File: config.mk
export PLATFORM = asap7
export DESIGN_NAME = cube_frame_buffer
export DESIGN_NICKNAME = d
export VERILOG_FILES = /design/src/rtl/cube_frame_buffer.sv
export SDC_FILE = /design/constraint.sdc
export NUM_CORES = 1
export LEC_CHECK = 0
export ABC_AREA = 1
export BUFFER_PORTS_ARGS = -buffer_cell BUFx2_ASAP7_75t_R
export CORE_MARGIN = 1
export CORE_UTILIZATION = 52
export CORNER = TC
export DETAILED_ROUTE_END_ITERATION = 7
export HOLD_SLACK_MARGIN = 5.0
export PLACE_DENSITY = 0.72
export SETUP_SLACK_MARGIN = 2.0
export SYNTH_ARGS = -nofsm -noshare
export SYNTH_HDL_FRONTEND = slang
export SYNTH_SLANG_ARGS = --single-unit
File: constraint.sdc
# times in ps, capacitances in fF
create_clock -name clk_i -period 335 [get_ports clk_i]
set_clock_uncertainty 5 [all_clocks]
set_input_delay 50.25 -clock clk_i [delete_from_list [all_inputs] [get_ports clk_i]]
set_output_delay 50.25 -clock clk_i [all_outputs]
set_load 0.5 [all_outputs]
File: src/rtl/cube_frame_buffer.sv
// Double-buffered frame store for the cube driver.
// A loader fills the back bank byte by byte; a swap request at a frame boundary
// makes the completed back bank the front bank. The driver reads the front bank
// combinationally. A frame is only replaced at a swap, so the display never tears.
module cube_frame_buffer #(
    parameter int unsigned FRAME_BYTES = 64,
    parameter int unsigned DATA_W      = 8,
    localparam int unsigned AddrW      = $clog2(FRAME_BYTES)
) (
    input  logic              clk_i,
    input  logic              rst_i,
    // loader side
    input  logic              wr_valid_i,
    input  logic [DATA_W-1:0] wr_data_i,
    output logic              wr_ready_o,
    input  logic              wr_clear_i,
    // frame sequencer side
    input  logic              swap_req_i,
    output logic              swap_ack_o,
    output logic              underrun_o,
    output logic [7:0]        underrun_cnt_o,
    output logic              frame_avail_o,
    output logic              front_valid_o,
    // driver side
    input  logic [AddrW-1:0]  rd_addr_i,
    output logic [DATA_W-1:0] rd_data_o
);

    localparam logic [AddrW-1:0] LastAddr = AddrW'(FRAME_BYTES - 1);

    typedef enum logic [0:0] {
        StFill,
        StFull
    } state_e;

    state_e             state_q, state_d;
    logic [AddrW-1:0]   wr_ptr_q, wr_ptr_d;
    logic               front_sel_q, front_sel_d;
    logic               front_valid_q, front_valid_d;
    logic               swap_ack_q, swap_ack_d;
    logic               underrun_q, underrun_d;
    logic [7:0]         underrun_cnt_q, underrun_cnt_d;

    logic               wr_accept;
    logic               do_swap;

    // Both banks live in one array; the MSB of the index selects the bank.
    logic [DATA_W-1:0]  mem_q [2*FRAME_BYTES];

    // Handshake and swap qualification; wr_clear wins over both writes and swaps.
    always_comb begin
        wr_ready_o = (state_q == StFill) && !wr_clear_i;
        wr_accept  = wr_valid_i && wr_ready_o;
        do_swap    = swap_req_i && (state_q == StFull) && !wr_clear_i;
    end

    // Write FSM, bank select and swap/underrun bookkeeping.
    always_comb begin
        state_d        = state_q;
        wr_ptr_d       = wr_ptr_q;
        front_sel_d    = front_sel_q;
        front_valid_d  = front_valid_q;
        swap_ack_d     = 1'b0;
        underrun_d     = 1'b0;
        underrun_cnt_d = underrun_cnt_q;

        if (swap_req_i && !do_swap) begin
            underrun_d = 1'b1;
            if (underrun_cnt_q != 8'hFF) begin
                underrun_cnt_d = underrun_cnt_q + 8'd1;
            end
        end

        if (wr_clear_i) begin
            state_d  = StFill;
            wr_ptr_d = '0;
        end else if (do_swap) begin
            state_d       = StFill;
            wr_ptr_d      = '0;
            front_sel_d   = !front_sel_q;
            front_valid_d = 1'b1;
            swap_ack_d    = 1'b1;
        end else if (wr_accept) begin
            if (wr_ptr_q == LastAddr) begin
                wr_ptr_d = '0;
                state_d  = StFull;
            end else begin
                wr_ptr_d = wr_ptr_q + AddrW'(1);
            end
        end
    end

    // Control state register with synchronous reset.
    always_ff @(posedge clk_i) begin
        if (rst_i) begin
            state_q        <= StFill;
            wr_ptr_q       <= '0;
            front_sel_q    <= 1'b0;
            front_valid_q  <= 1'b0;
            swap_ack_q     <= 1'b0;
            underrun_q     <= 1'b0;
            underrun_cnt_q <= '0;
        end else begin
            state_q        <= state_d;
            wr_ptr_q       <= wr_ptr_d;
            front_sel_q    <= front_sel_d;
            front_valid_q  <= front_valid_d;
            swap_ack_q     <= swap_ack_d;
            underrun_q     <= underrun_d;
            underrun_cnt_q <= underrun_cnt_d;
        end
    end

    // Back-bank write port; storage is deliberately not reset.
    always_ff @(posedge clk_i) begin
        if (wr_accept && !rst_i) begin
            mem_q[{!front_sel_q, wr_ptr_q}] <= wr_data_i;
        end
    end

    // Front-bank read, blanked until the first frame has been swapped in.
    always_comb begin
        rd_data_o = '0;
        if (front_valid_q) begin
            rd_data_o = mem_q[{front_sel_q, rd_addr_i}];
        end
    end

    // Registered status outputs.
    always_comb begin
        swap_ack_o     = swap_ack_q;
        underrun_o     = underrun_q;
        underrun_cnt_o = underrun_cnt_q;
        frame_avail_o  = (state_q == StFull);
        front_valid_o  = front_valid_q;
    end

endmodule

# ---- After elaboration in Yosys (flattened, before gate mapping)
# Memory sizes are Yosys's and may differ from the RTL's.
# Index checks and enable logic that the tools add are counted.
dict set report classes {
  n_addsub 2
  muxes 6
  eq_ne 2
  n_bitwise 2
  n_reduce_logical 15
}
# op count
set op_table {}
lappend op_table {{adder 8 x 1 -> 8 bit, second input constant} 1}
lappend op_table {{two-way mux 8 bit} 1}
lappend op_table {{!= test 8 bit, second input constant} 1}
lappend op_table {{adder 6 x 1 -> 6 bit, second input constant} 1}
lappend op_table {{== test 6 bit, second input constant} 1}
lappend op_table {{logical AND 1 bit} 6}
lappend op_table {{two-way mux 6 bit} 1}
lappend op_table {{AND reduction 2 bit} 3}
lappend op_table {{zero test 1 bit} 4}
lappend op_table {{two-way mux 1 bit} 4}
lappend op_table {{OR reduction 3 bit} 1}
lappend op_table {{NOT 1 bit} 2}
lappend op_table {{OR reduction 2 bit} 1}
dict set report word_totals {
  register_bits 19
  out_inout_bits 21
  word_cells 35
  input_bits 19
  n_memories 1
  mem_bits_rw 1024
}
# memory words width read_ports rd_ports_with_merged_regs wr line_no
set memory_table {}
lappend memory_table {mem_q 128 8 1 0 1 48} ;# logic [DATA_W-1:0] mem_q [2*FRAME_BYTES];

# ---- Longest topological paths before layout
# Gate-level depths: netlist of the first run.
dict set report depth {
  word_depth 6
  ltp_mapped 13
  ltp_nobuf 9
}

# ---- Worst setup path after synthesis of the first run
# Ideal clock, no wire load.
dict set report synth_timing {
  path_type {input-to-output}
  startpoint {input port rd_addr_i[0]}
  endpoint {output port rd_data_o[4]}
  arrival_ps 288.8
  stages 12
  path_slack_ps -9.0
  required_time_ps 279.8
  cell_sequence {BUFx2 -> INVx1 -> BUFx2 -> BUFx2 -> NAND2x1 -> AOI21x1 -> NAND2x1 -> AOI21x1 -> OAI21x1 -> AOI21x1 -> OAI21x1 -> AOI21x1}
}
dict set report synth_between {
  elab_chain_len 2
}
# element line_no
set synth_rtl {}
lappend synth_rtl {{from (decl)} 25} ;# input logic [AddrW-1:0] rd_addr_i,
lappend synth_rtl {{memory (128 x 8 bit)} --}
lappend synth_rtl {{two-way mux 8 bit} 124} ;# if (front_valid_q) begin
lappend synth_rtl {{to (decl)} 26} ;# output logic [DATA_W-1:0] rd_data_o
# Every way passes these cells.

# ---- Worst setup path in the final report of the first run
dict set report layout_timing {
  startpoint {memory mem_q[93][0]}
  endpoint {output port rd_data_o[0]}
}
dict set report layout_between {
  elab_chain_len 2
}
# element line_no
set layout_rtl {}
lappend layout_rtl {{from (decl)} 48}
lappend layout_rtl {{memory (128 x 8 bit)} --}
lappend layout_rtl {{two-way mux 8 bit} 124}
# Every way passes these cells.

==> results of run 1 <==
==> worst max-delay path by stage <==
stage,from,to,slack [ps],depth (start not counted)
2_1_floorplan,rd_addr_i[0],rd_data_o[4],-0.4,11
3_3_place_gp,rd_addr_i[0],rd_data_o[2],-64,13
3_5_place_dp,rd_addr_i[0],rd_data_o[2],-65,13
4_1_cts,mem_q[93][5],rd_data_o[5],-87,9
5_1_grt,mem_q[91][5],rd_data_o[5],-101,10
6_report,mem_q[93][0],rd_data_o[0],-83,9
==> cell usage in the layout, fill, tap and decap left out, types with 61 or more instances in the layout <==
cell      instances
AO21x1          860
AOI21x1         706
BUFx2            61
BUFx3           222
BUFx6f          240
DFFHQNx1       1041
INVx1           685
NAND2x1         850
NAND2x2         113
NOR2x1          876
OA21x2          343
OAI21x1         231
OR2x2           107
==> routing by layer <==
layer  vias to the layer above  wire [µm]
M6                           0         10
M4                         222       1970
M1                       20700          -
M5                           6        339
M7                           -          0
M2                       30100       7020
M3                        3094       9250
==> state kept, by name, summed over array words and instances (netlist names) <==
| register | flops |
|---|---|
| front_valid_o | 1 |
| mem_q | 1024 |
| frame_avail_o | 1 |
| swap_ack_o | 1 |
| underrun_o | 1 |
| underrun_cnt_o | 8 |
| wr_ptr_q | 6 |
| front_sel_q | 1 |
==> worst reg2reg max path, delay by kind of cell, from the launching register on <==
| kind | cells | stage delay (ps) |
|---|---|---|
| simple gates | 6 | 148 |
| flops | 1 | 69 |
| buf+inv | 4 | 75 |
| compound gates | 1 | 23 |
==> stage by stage <==
stage | cells | hold WS, ps | instance area, µm²
6_report | 6992 | 18.1 | 848
5_1_grt | 6992 | 11.0 | 848
3_3_place_gp | 6723 | 51.8 | 800
3_5_place_dp | 6723 | 53.2 | 800
4_1_cts | 6899 | 5.60 | 832
2_1_floorplan | 6455 | 40.0 | 787
==> layout make-up <==
cell class,instances,area [µm²]
well taps,358,10.4
flip-flops and latches,1043,304
inverters,705,31.4
repair buffers,533,61.8
clock inverters,10,1.40
fillers,7568,651
clock buffers,94,23.1
multi-input cells,4249,416
==> what timing repair did <==
item / in CTS / in global routing
endpoints found under the hold margin: 52 / 1
setup buffers: 45 / 54
pin swaps: 73 / 86
endpoints found under the setup margin: 732 / 441
resized for setup: 18 / 137
cloned: 8 / 38
hold buffers: 19 / 1
==> where the power goes <==
group | switching (mW) | leakage, nW | internal (mW)
sequential | 0.0181 | 226 | 3.71
clock | 1.33 | 36.7 | 1.44
combinational | 0.522 | 561 | 0.281
total | 1.87 | 823 | 5.44
==> cells by family (layout without fill, tap and decap cells) <==
family / count (synthesis) / after routing / synth area share [%]
and+or+nand+nor: 2066 / 2094 / 23.8
AOI/OAI and AO/OA: 2153 / 2153 / 28.1
xor gates and xnor gates: 2 / 2 / 0.0408
DFF: 1043 / 1043 / 38.7
buffers and inverters: 1191 / 1342 / 9.32
==> out/metrics.csv, run 1 <==
stage,metric,value,unit
run_status,status,"finished, violations left",
run_status,violations,setup timing,
setup_path,cp_slowest_cell,DFFHQNx1,
setup_path,r2r_cells,11,
clock_tree,clk_pin_slew,18,ps
floorplan,rows,143,
drt,num_vias,54200,
setup_path,timing.rr.start,frame_avail_o,
setup_path,crit_chain,AND2x2 -> NOR2x1 -> OAI21x1 -> AOI21x1 -> OAI21x1 -> AOI21x1 -> OAI21x1 -> AOI21x1 -> BUFx3,
global_route,grt_pass1_vias,46000,
place,hpwl,12000,µm
setup_path,crit_arrival,362,ps
synth,netlist.area_leader.share,38.7,%
clock_tree,cts_buffers,57,
synth,ys_seq_area_share,38.7,%
synth,ys_top_cells_by_count,"DFFHQNx1, NOR2x1, NAND2x1",
synth,synth_top_area_cell,DFFHQNx1,
setup_path,critPathMaxFanout,2,
setup_path,critPathKind,reg2out,
drt,drt-pass1-iter-count,6,
drt,drc,0,
global_route,grt_pass1_wl,26700,µm
floorplan,initial_core_util,52.4,%
synth,ys_async_sr_fraction,0,%
setup_path,reg2reg_slack,-10,ps
sta,final.setup.tns,-1053,ps
setup_path,critical-path-max-stage-delay,61,ps
hold_path,min_path_cells,4,
pwr,p_per_area,8620,nW/µm²
clock_tree,clockBufferDepth,3,
layout,final_util,56.6,%
layout,diodes,0,
layout,area_delta_synth_final,8.00,%
setup_path,path_buf_inv,1,
synth,yosys_most_used_dff,DFFHQNx1,
drt,drt_wl_total,18600,µm
clock_tree,cts_tree,built,
pwr,p_leak,823,nW
sta,min_period_over_period,125,%
synth,syn-cell-area,785,µm²
pwr,irDropWorstVdd,5.66,mV
place,portBuffers,39,
floorplan,die_height,40.9,µm
clock_tree,cts-root-buf,BUFx8,
hold_path,hold_path_end,mem_q[104][4],
setup_path,start_kind,flop,
setup_path,r2r_end,mem_q[49][5],
drt,vias_per_cell,7.75,
sta,tightest_slew,241,ps
setup_path,path_delay_family,compound AO/OA/AOI/OAI gates,
setup_path,worst-endpoint-required,280,ps
synth,synth-seq-cells,1043,
global_route,grt_overflow_total,0,
drt,drtIter0Drc,984,
global_route,grt_max_degree,57,
clock_tree,numClockSinks,1043,
synth,ys_warn_count,1,
sta,max_freq,2400,MHz
sta,rsz0062_at_grt,true,
synth,synth_cell_type_count,30,
place,place_congestion,0.593,
floorplan,dieArea,1670,µm²
sta,hold_viol_final,0,
global_route,grt_busiest_layer,M2,
sta,max_slew_margin,24.7,%
synth,synth_area_per_cell,0.122,µm²
floorplan,io_pins,40,
layout,nets,6608,
sta,drv_slew,0,
synth,netlist_instances,6455,
synth,post-synth-top-count-cell,DFFHQNx1,
hold_path,hp-start,wr_data_i[4],
global_route,use_m2,31.4,%
sta,post-route-min-period,418,ps
sta,setup_violations,114,
global_route,grt_use_m4,2.22,%
place,dp_slack,-65.5,ps
floorplan,design.core.area,1500,µm²
floorplan,die_w,40.9,µm
sta,layout_setup_ws,-82.5,ps
global_route,grtUsagem3,26.5,%
synth,syn-num-nets,6474,
clock_tree,clkLatencyLatePin,115,ps
synth,synth.area.top_cells,"DFFHQNx1, AOI21x1, NOR2x1, NAND2x1, AO21x1",
drt,wl_per_cell,2.66,µm
hold_path,hp-class,in2reg,
global_route,grt_usage,12.8,%
layout,layout-drive-gt1-share,20.3,%
clock_tree,htree_levels,2,
flow_run,maxCapViolCount,0,
setup_path,end_kind,output port,
pwr,power,7.31,mW
drt,ant_nets,0,
Power figures use the tool's default switching activity.
==> inputs of run 2 (changes only) <==
--- a/config.mk
+++ b/config.mk
@@ -5,14 +5,13 @@
 export SDC_FILE = /design/constraint.sdc
 export NUM_CORES = 1
 export LEC_CHECK = 0
-export ABC_AREA = 1
 export BUFFER_PORTS_ARGS = -buffer_cell BUFx2_ASAP7_75t_R
 export CORE_MARGIN = 1
 export CORE_UTILIZATION = 52
 export CORNER = TC
 export DETAILED_ROUTE_END_ITERATION = 7
 export HOLD_SLACK_MARGIN = 5.0
-export PLACE_DENSITY = 0.72
+export PLACE_DENSITY = 0.78
 export SETUP_SLACK_MARGIN = 2.0
 export SYNTH_ARGS = -nofsm -noshare
 export SYNTH_HDL_FRONTEND = slang
==> run 2 against run 1 <==
Net effect:
- the run still ends with setup timing unresolved
- non-clock buffer count grew 179
- wire length shrank 12%
- cell count shrank 11%
- sequential power is essentially flat
- area after synthesis shrank 9.5%
- worst setup slack lost 81 ps
- sequential share of layout area grew 3.2 points
- combinational power shrank 33%
- first-iteration DRC count grew 48%
- global-route usage shrank 0.28 points
- die area shrank 9.1%
- final area shrank 8.2%
- highest routed layer is now M7
==> out/metrics.csv, run 2 <==
stage,metric,value,unit,change
synth,synth-seq-cells,1043,,unchanged
pwr,combPwrFrac,7.8,%,-3.2 points
place,place_congestion,0.619,,+4.5%
layout,largest_reg_flops,1024,,unchanged
clock_tree,htree_levels,2,,unchanged
synth,ys_top_cells_by_count,"DFFHQNx1, AO21x1, NAND2x1",,
layout,nets,5840,,-12%
clock_tree,clockBufferDepth,3,,unchanged
floorplan,initial_core_util,52.4,%,about the same
drt,vias_per_cell,8.16,,+5.3%
layout,final_util,57.4,%,+0.80 points
run_status,status,"finished, violations left",,
layout,fill_cells,6514,,-14%
global_route,grt_pass1_wl,24500,µm,-8.3%
setup_path,path_buf_inv,1,,unchanged
sta,post-route-min-period,498,ps,+80.6 ps
synth,netlist.area_leader.share,42.8,%,+4.1 points
sta,drv_slew,0,,unchanged
pwr,p_per_area,8980,nW/µm²,+4.1%
pwr,swShare,23.2,%,-2.4 points
synth,synth.area.top_cells,"DFFHQNx1, AO21x1, NAND2x1, OA211x2, NOR2x1",,
clock_tree,clkLatencyLatePin,111,ps,-4 ps
floorplan,design.core.area,1360,µm²,-9.5%
pwr,seqPwrFrac,53.0,%,+2.0 points
setup_path,critical-path-max-stage-delay,58,ps,-3 ps
layout,final_cell_mix,"DFFHQNx1, AO21x1, NAND2x1",,
sta,layout_setup_ws,-163,ps,-80.6 ps
layout,layout-drive-gt1-share,32.1,%,+12 points
drt,wl_m2,5990,µm,-15%
floorplan,die_height,39.0,µm,-4.6%
hold_path,hp-class,in2reg,,
setup_path,cp_slowest_cell,DFFHQNx1,,
global_route,grt_overflow_total,0,,unchanged
place,hpwl,11100,µm,-7.1%
synth,synth_cell_type_count,32,,+6.7%
drt,drt-pass1-iter-count,6,,unchanged
layout,regMostFlops,mem_q,,
setup_path,end_kind,output port,,
setup_path,start_kind,flop,,
layout,area_delta_synth_final,9.51,%,
synth,yosys_most_used_dff,DFFHQNx1,,
synth,post-synth-top-count-cell,DFFHQNx1,,
floorplan,dieArea,1520,µm²,-9.1%
drt,m4_length,2180,µm,+11%
synth,syn-num-nets,5604,,-13%
global_route,grt_pass1_vias,43800,,-4.8%
drt,num_vias,50600,,-6.5%
drt,wl_m3,7810,µm,-16%
sta,hold_viol_final,0,,unchanged
layout,multiInputGateArea,350,µm²,-16%
drt,drtIter0Drc,1453,,+48%
sta,min_period_over_period,149,%,+24 points
drt,wl_per_cell,2.63,µm,-1.0%
drt,drc,0,,unchanged
clock_tree,clk_pin_slew,19,ps,about the same
place,dp_slack,-129,ps,-63.8 ps
clock_tree,cts_buffers,54,,-5.3%
sta,max_slew_margin,52.7,%,+28 points
setup_path,reg2reg_slack,8,ps,+17 ps
pwr,irDropWorstVdd,6.04,mV,+6.8%
synth,netlist_instances,5585,,-13%
flow_run,maxCapViolCount,0,,unchanged
layout,diodes,0,,unchanged
setup_path,crit_chain,NAND2x1 -> OA211x2 -> OA21x2 -> OR4x1 -> AO33x2 -> OR3x1 -> AO221x1 -> BUFx3,,
layout,final_common_cell,DFFHQNx1,,
setup_path,crit_arrival,443,ps,+81 ps
place,portBuffers,39,,unchanged
global_route,grt_usage,12.5,%,-0.28 points
synth,ys_async_sr_fraction,0,%,unchanged
floorplan,die_w,39.0,µm,-4.6%
setup_path,path_delay_family,compound AO/OA/AOI/OAI gates,,
pwr,power,6.99,mW,-4.5%
floorplan,rows,136,,-4.9%
clock_tree,cts_tree,built,,
run_status,violations,setup timing,,
drt,drt_wl_total,16300,µm,-12%
sta,setup_violations,8,,-93%
floorplan,io_pins,40,,unchanged
synth,ys_seq_area_share,42.8,%,+4.1 points
layout,seq_area,304,µm²,about the same
sta,rsz0062_at_grt,true,,
synth,ys_warn_count,1,,unchanged
pwr,p_int,5.37,mW,-1.3%
pwr,clockPowerShare,39.3,%,+1.3 points
pwr,p_leak,823,nW,about the same
synth,syn-cell-area,711,µm²,-9.5%
clock_tree,numClockSinks,1043,,unchanged
setup_path,critPathMaxFanout,2,,unchanged
setup_path,critPathKind,reg2out,,
sta,tightest_slew,152,ps,-89.6 ps
synth,synth_top_area_cell,DFFHQNx1,,
setup_path,worst-endpoint-required,280,ps,about the same
synth,synth_area_per_cell,0.127,µm²,+4.6%
pwr,power.switching,1.62,mW,-14%
global_route,grt_max_degree,57,,unchanged
drt,ant_nets,0,,unchanged
sta,max_freq,2010,MHz,-16%
clock_tree,cts-root-buf,BUFx8,,
run 2: cell types whose count changed in the layout (fill, tap and decap cells not counted), sizes merged, moves of 115 or more:
cell | previous run | this run
AOI21 | 706 | 18
OA211 | 2 | 431
NOR2 | 927 | 529
INV | 713 | 384
AND3 | 42 | 282
OAI21 | 231 | 1
NAND2 | 963 | 740
BUF | 627 | 802
OR4 | 1 | 116
run 2: logic make-up after synthesis:
logic type,count (synthesis),share of synthesized area [%]
and+or+nand+nor,1901,23.8
AOI/OAI and AO/OA,1731,25.2
DFF,1043,42.8
buffers and inverters,906,8.15
xor gates and xnor gates,4,0.0903
run 2: power groups by stage:
stage	registers, mW	clock network (mW)	logic (mW)
3_3_place_gp	3.83	0	0.528
5_1_grt	3.69	2.84	0.559
4_1_cts	3.71	2.74	0.537
3_5_place_dp	3.83	0	0.530
6_report	3.70	2.74	0.542
2_1_floorplan	3.83	0	0.409
run 2: cell type report:
cell class	instances	area share, %
inverters	373	2.12
flip-flops and latches	1043	39.1
multi-input cells	3637	44.9
clock buffers	90	2.95
repair buffers	712	9.53
clock inverters	11	0.126
well taps	341	1.28
run 2: repair_timing:
| item | CTS | global route |
|---|---|---|
| hold buffers | 25 | 0 |
| resized for setup | 11 | 6 |
| setup endpoints to repair | 28 | 47 |
| setup buffers | 10 | 3 |
| endpoints found under the hold margin | 122 | 0 |
| pin swaps | 44 | 23 |
| cloned | 0 | 1 |
run 2: path summary, 6_finish.rpt:
kind                                      end     startpoint  depth (start not counted)
worst max-delay path             rd_data_o[0]  mem_q[103][0]                          8
worst min-delay path             mem_q[39][1]   wr_data_i[1]                          4
worst max register to register  mem_q[100][5]  frame_avail_o                          8
worst min register to register   mem_q[20][4]   mem_q[20][4]                          1
run 2: metrics by stage:
step / TNS, ps / hold slack, ps / std cells / cell area [µm²]
after floorplan: -54.8 / 46.4 / 5585 / 714
after global placement: -2100 / 47.5 / 6067 / 751
after detailed placement: -2386 / 48.1 / 6067 / 751
after CTS: -1242 / 5.84 / 6203 / 778
after global routing: -1290 / 9.32 / 6207 / 778
final: -1222 / 13.6 / 6207 / 778
run 2: routing by layer:
layer | global-route usage, % | vias up | part of all wire (%)
M2 | 31.3 | 27700 | 37
M5 | 1.81 | 4 | 2.0
M3 | 25.0 | 3503 | 48
M1 | - | 19200 | -
M4 | 2.60 | 217 | 13
M6 | 0 | 4 | 0
M7 | 0.0908 | - | 0.098
run 2: worst register-to-register path, delay by kind of cell, from the launching register on:
kind / cells / stage delay [ps]
simple gates: 4 / 139
flops: 1 / 55
compound gates: 1 / 25
buf+inv: 3 / 90
==> inputs of run 3 (changes only) <==
--- a/config.mk
+++ b/config.mk
@@ -11,7 +11,7 @@
 export CORNER = TC
 export DETAILED_ROUTE_END_ITERATION = 7
 export HOLD_SLACK_MARGIN = 5.0
-export PLACE_DENSITY = 0.78
+export PLACE_DENSITY = 0.73
 export SETUP_SLACK_MARGIN = 2.0
 export SYNTH_ARGS = -nofsm -noshare
 export SYNTH_HDL_FRONTEND = slang
==> run 3 against run 2 <==
Net effect:
- worst setup slack improved by 5.6 ps
- the run still ends with setup timing unresolved
- sequential cell count stayed put
- wire length rose by 0.84%
- critical path depth stayed put
- power decreased by 1.5%
- worst hold slack better by 0.32 ps
- die area stayed put
- critical endpoint unchanged
==> out/metrics.csv, run 3 (synthesized netlist as in run 2, its figures left out) <==
stage,metric,value,unit,change
layout,area_delta_synth_final,9.84,%,
clock_tree,cts_buffers,54,,unchanged
layout,fin_area,781,µm²,+0.30%
sta,setup_violations,8,,unchanged
flow_run,maxCapViolCount,0,,unchanged
place,place_area,754,µm²,+0.49%
layout,regMostFlops,mem_q,,
layout,fill_cells,6740,,+3.5%
sta,layout_setup_ws,-157,ps,+5.61 ps
sta,drv_slew,0,,unchanged
run_status,violations,setup timing,,
drt,ant_nets,0,,unchanged
global_route,grt_usage,12.6,%,+0.092 points
clock_tree,htree_levels,2,,unchanged
place,hpwl,11200,µm,+0.17%
pwr,p_leak,828,nW,+0.66%
setup_path,critPathMaxFanout,2,,unchanged
clock_tree,cts-root-buf,BUFx8,,
global_route,grt_pass1_vias,43400,,-0.94%
layout,final_common_cell,DFFHQNx1,,
drt,vias_per_cell,8.08,,-0.99%
floorplan,die_w,39.0,µm,unchanged
sta,tightest_slew,190,ps,+38.2 ps
setup_path,crit_arrival,437,ps,-6 ps
sta,rsz0062_at_grt,true,,
sta,max_freq,2030,MHz,+1.1%
setup_path,worst-endpoint-required,280,ps,about the same
layout,nets,5878,,+0.65%
sta,post-route-min-period,492,ps,-5.61 ps
clock_tree,clockBufferDepth,3,,unchanged
floorplan,design.core.area,1360,µm²,unchanged
place,portBuffers,39,,unchanged
floorplan,die_height,39.0,µm,unchanged
drt,drt_wl_total,16500,µm,+0.84%
setup_path,end_kind,output port,,
global_route,grt_max_degree,75,,+32%
setup_path,start_kind,flop,,
layout,largest_reg_flops,1024,,unchanged
sta,final.setup.tns,-1165,ps,+57.3 ps
drt,wl_per_cell,2.64,µm,+0.26%
drt,drt-pass1-iter-count,8,,+2
pwr,irDropWorstVdd,5.89,mV,-2.6%
layout,final_cell_mix,"DFFHQNx1, AO21x1, NAND2x1",,
drt,num_vias,50400,,-0.41%
floorplan,initial_core_util,52.4,%,unchanged
sta,max_slew_margin,40.7,%,-12 points
layout,layout-drive-gt1-share,32.6,%,+0.48 points
global_route,grt_overflow_total,0,,unchanged
drt,drc,0,,unchanged
sta,min_period_over_period,147,%,-1.7 points
global_route,grt_pass1_wl,24500,µm,about the same
clock_tree,cts_tree,built,,
clock_tree,clkLatencyLatePin,110,ps,about the same
run_status,status,"finished, violations left",,
layout,diodes,0,,unchanged
drt,drtIter0Drc,1411,,-2.9%
hold_path,hp-class,in2reg,,
floorplan,rows,136,,unchanged
pwr,p_per_area,8810,nW/µm²,-1.8%
sta,holdWs,13.9,ps,+0.318 ps
clock_tree,numClockSinks,1043,,unchanged
place,place_congestion,0.604,,-2.4%
floorplan,dieArea,1520,µm²,unchanged
setup_path,critPathKind,reg2out,,
floorplan,io_pins,40,,unchanged
sta,hold_viol_final,0,,unchanged
clock_tree,clk_pin_slew,18,ps,about the same
[run 3: area by class of cell]
cell class                      count  area [µm²]  area share (%)
Tap cell                          341        9.94            1.27
Multi-Input combinational cell   3636         349            44.8
Clock inverter                      9       0.816           0.105
Inverter                          373        16.5            2.11
Timing Repair Buffer              751        78.2            10.0
Sequential cell                  1043         304            39.0
Clock buffer                       90        21.6            2.77
[run 3: path summary, 6_finish.rpt]
path / from / end / depth (start not counted) / slack [ps]
min: wr_valid_i / wr_ptr_q[0] / 5 / 14
min reg2reg: mem_q[12][4] / mem_q[12][4] / 1 / 48
max reg2reg: frame_avail_o / mem_q[99][6] / 8 / 6
max: mem_q[103][0] / rd_data_o[0] / 8 / -157
[run 3: power breakdown]
| group | switching (mW) | internal, mW |
|---|---|---|
| registers | 0.00705 | 3.69 |
| logic | 0.311 | 0.237 |
| clock network | 1.29 | 1.34 |
[run 3: layer usage]
layer	track usage [%]	vias to the layer above	wire [µm]
M3	25.8	3050	8030
M5	1.43	0	225
M1	-	19300	-
M2	31.4	27900	6290
M7	0	-	0
M6	0	0	0
M4	2.35	189	1930
[run 3: worst max-delay path, stage by stage, from the launching register on]
cell and delay, ps:
DFFHQNx1 59, NAND2x1 11, OA211x2 39, OA21x2 26, OR4x1 41, AO33x2 47
OR3x1 35, AO221x1 44, BUFx3 25
[run 3: per-stage QoR]
step / util (%) / std cells / power [mW] / setup WS, ps
2_1_floorplan: - / 5585 / 4.24 / -7.75
3_3_place_gp: 55.6 / 6103 / 4.37 / -121
3_5_place_dp: 55.6 / 6103 / 4.37 / -125
4_1_cts: 57.5 / 6237 / 6.89 / -165
5_1_grt: 57.6 / 6243 / 6.99 / -171
6_report: 57.6 / 6243 / 6.88 / -157
[run 3: timing repair]
item / CTS / global route
hold buffers: 28 / 0
endpoints found under the setup margin: 8 / 148
setup buffers: 7 / 5
pin swaps: 30 / 24
gates resized for setup: 8 / 12
gates cloned: 0 / 1
endpoints found under the hold margin: 147 / 0
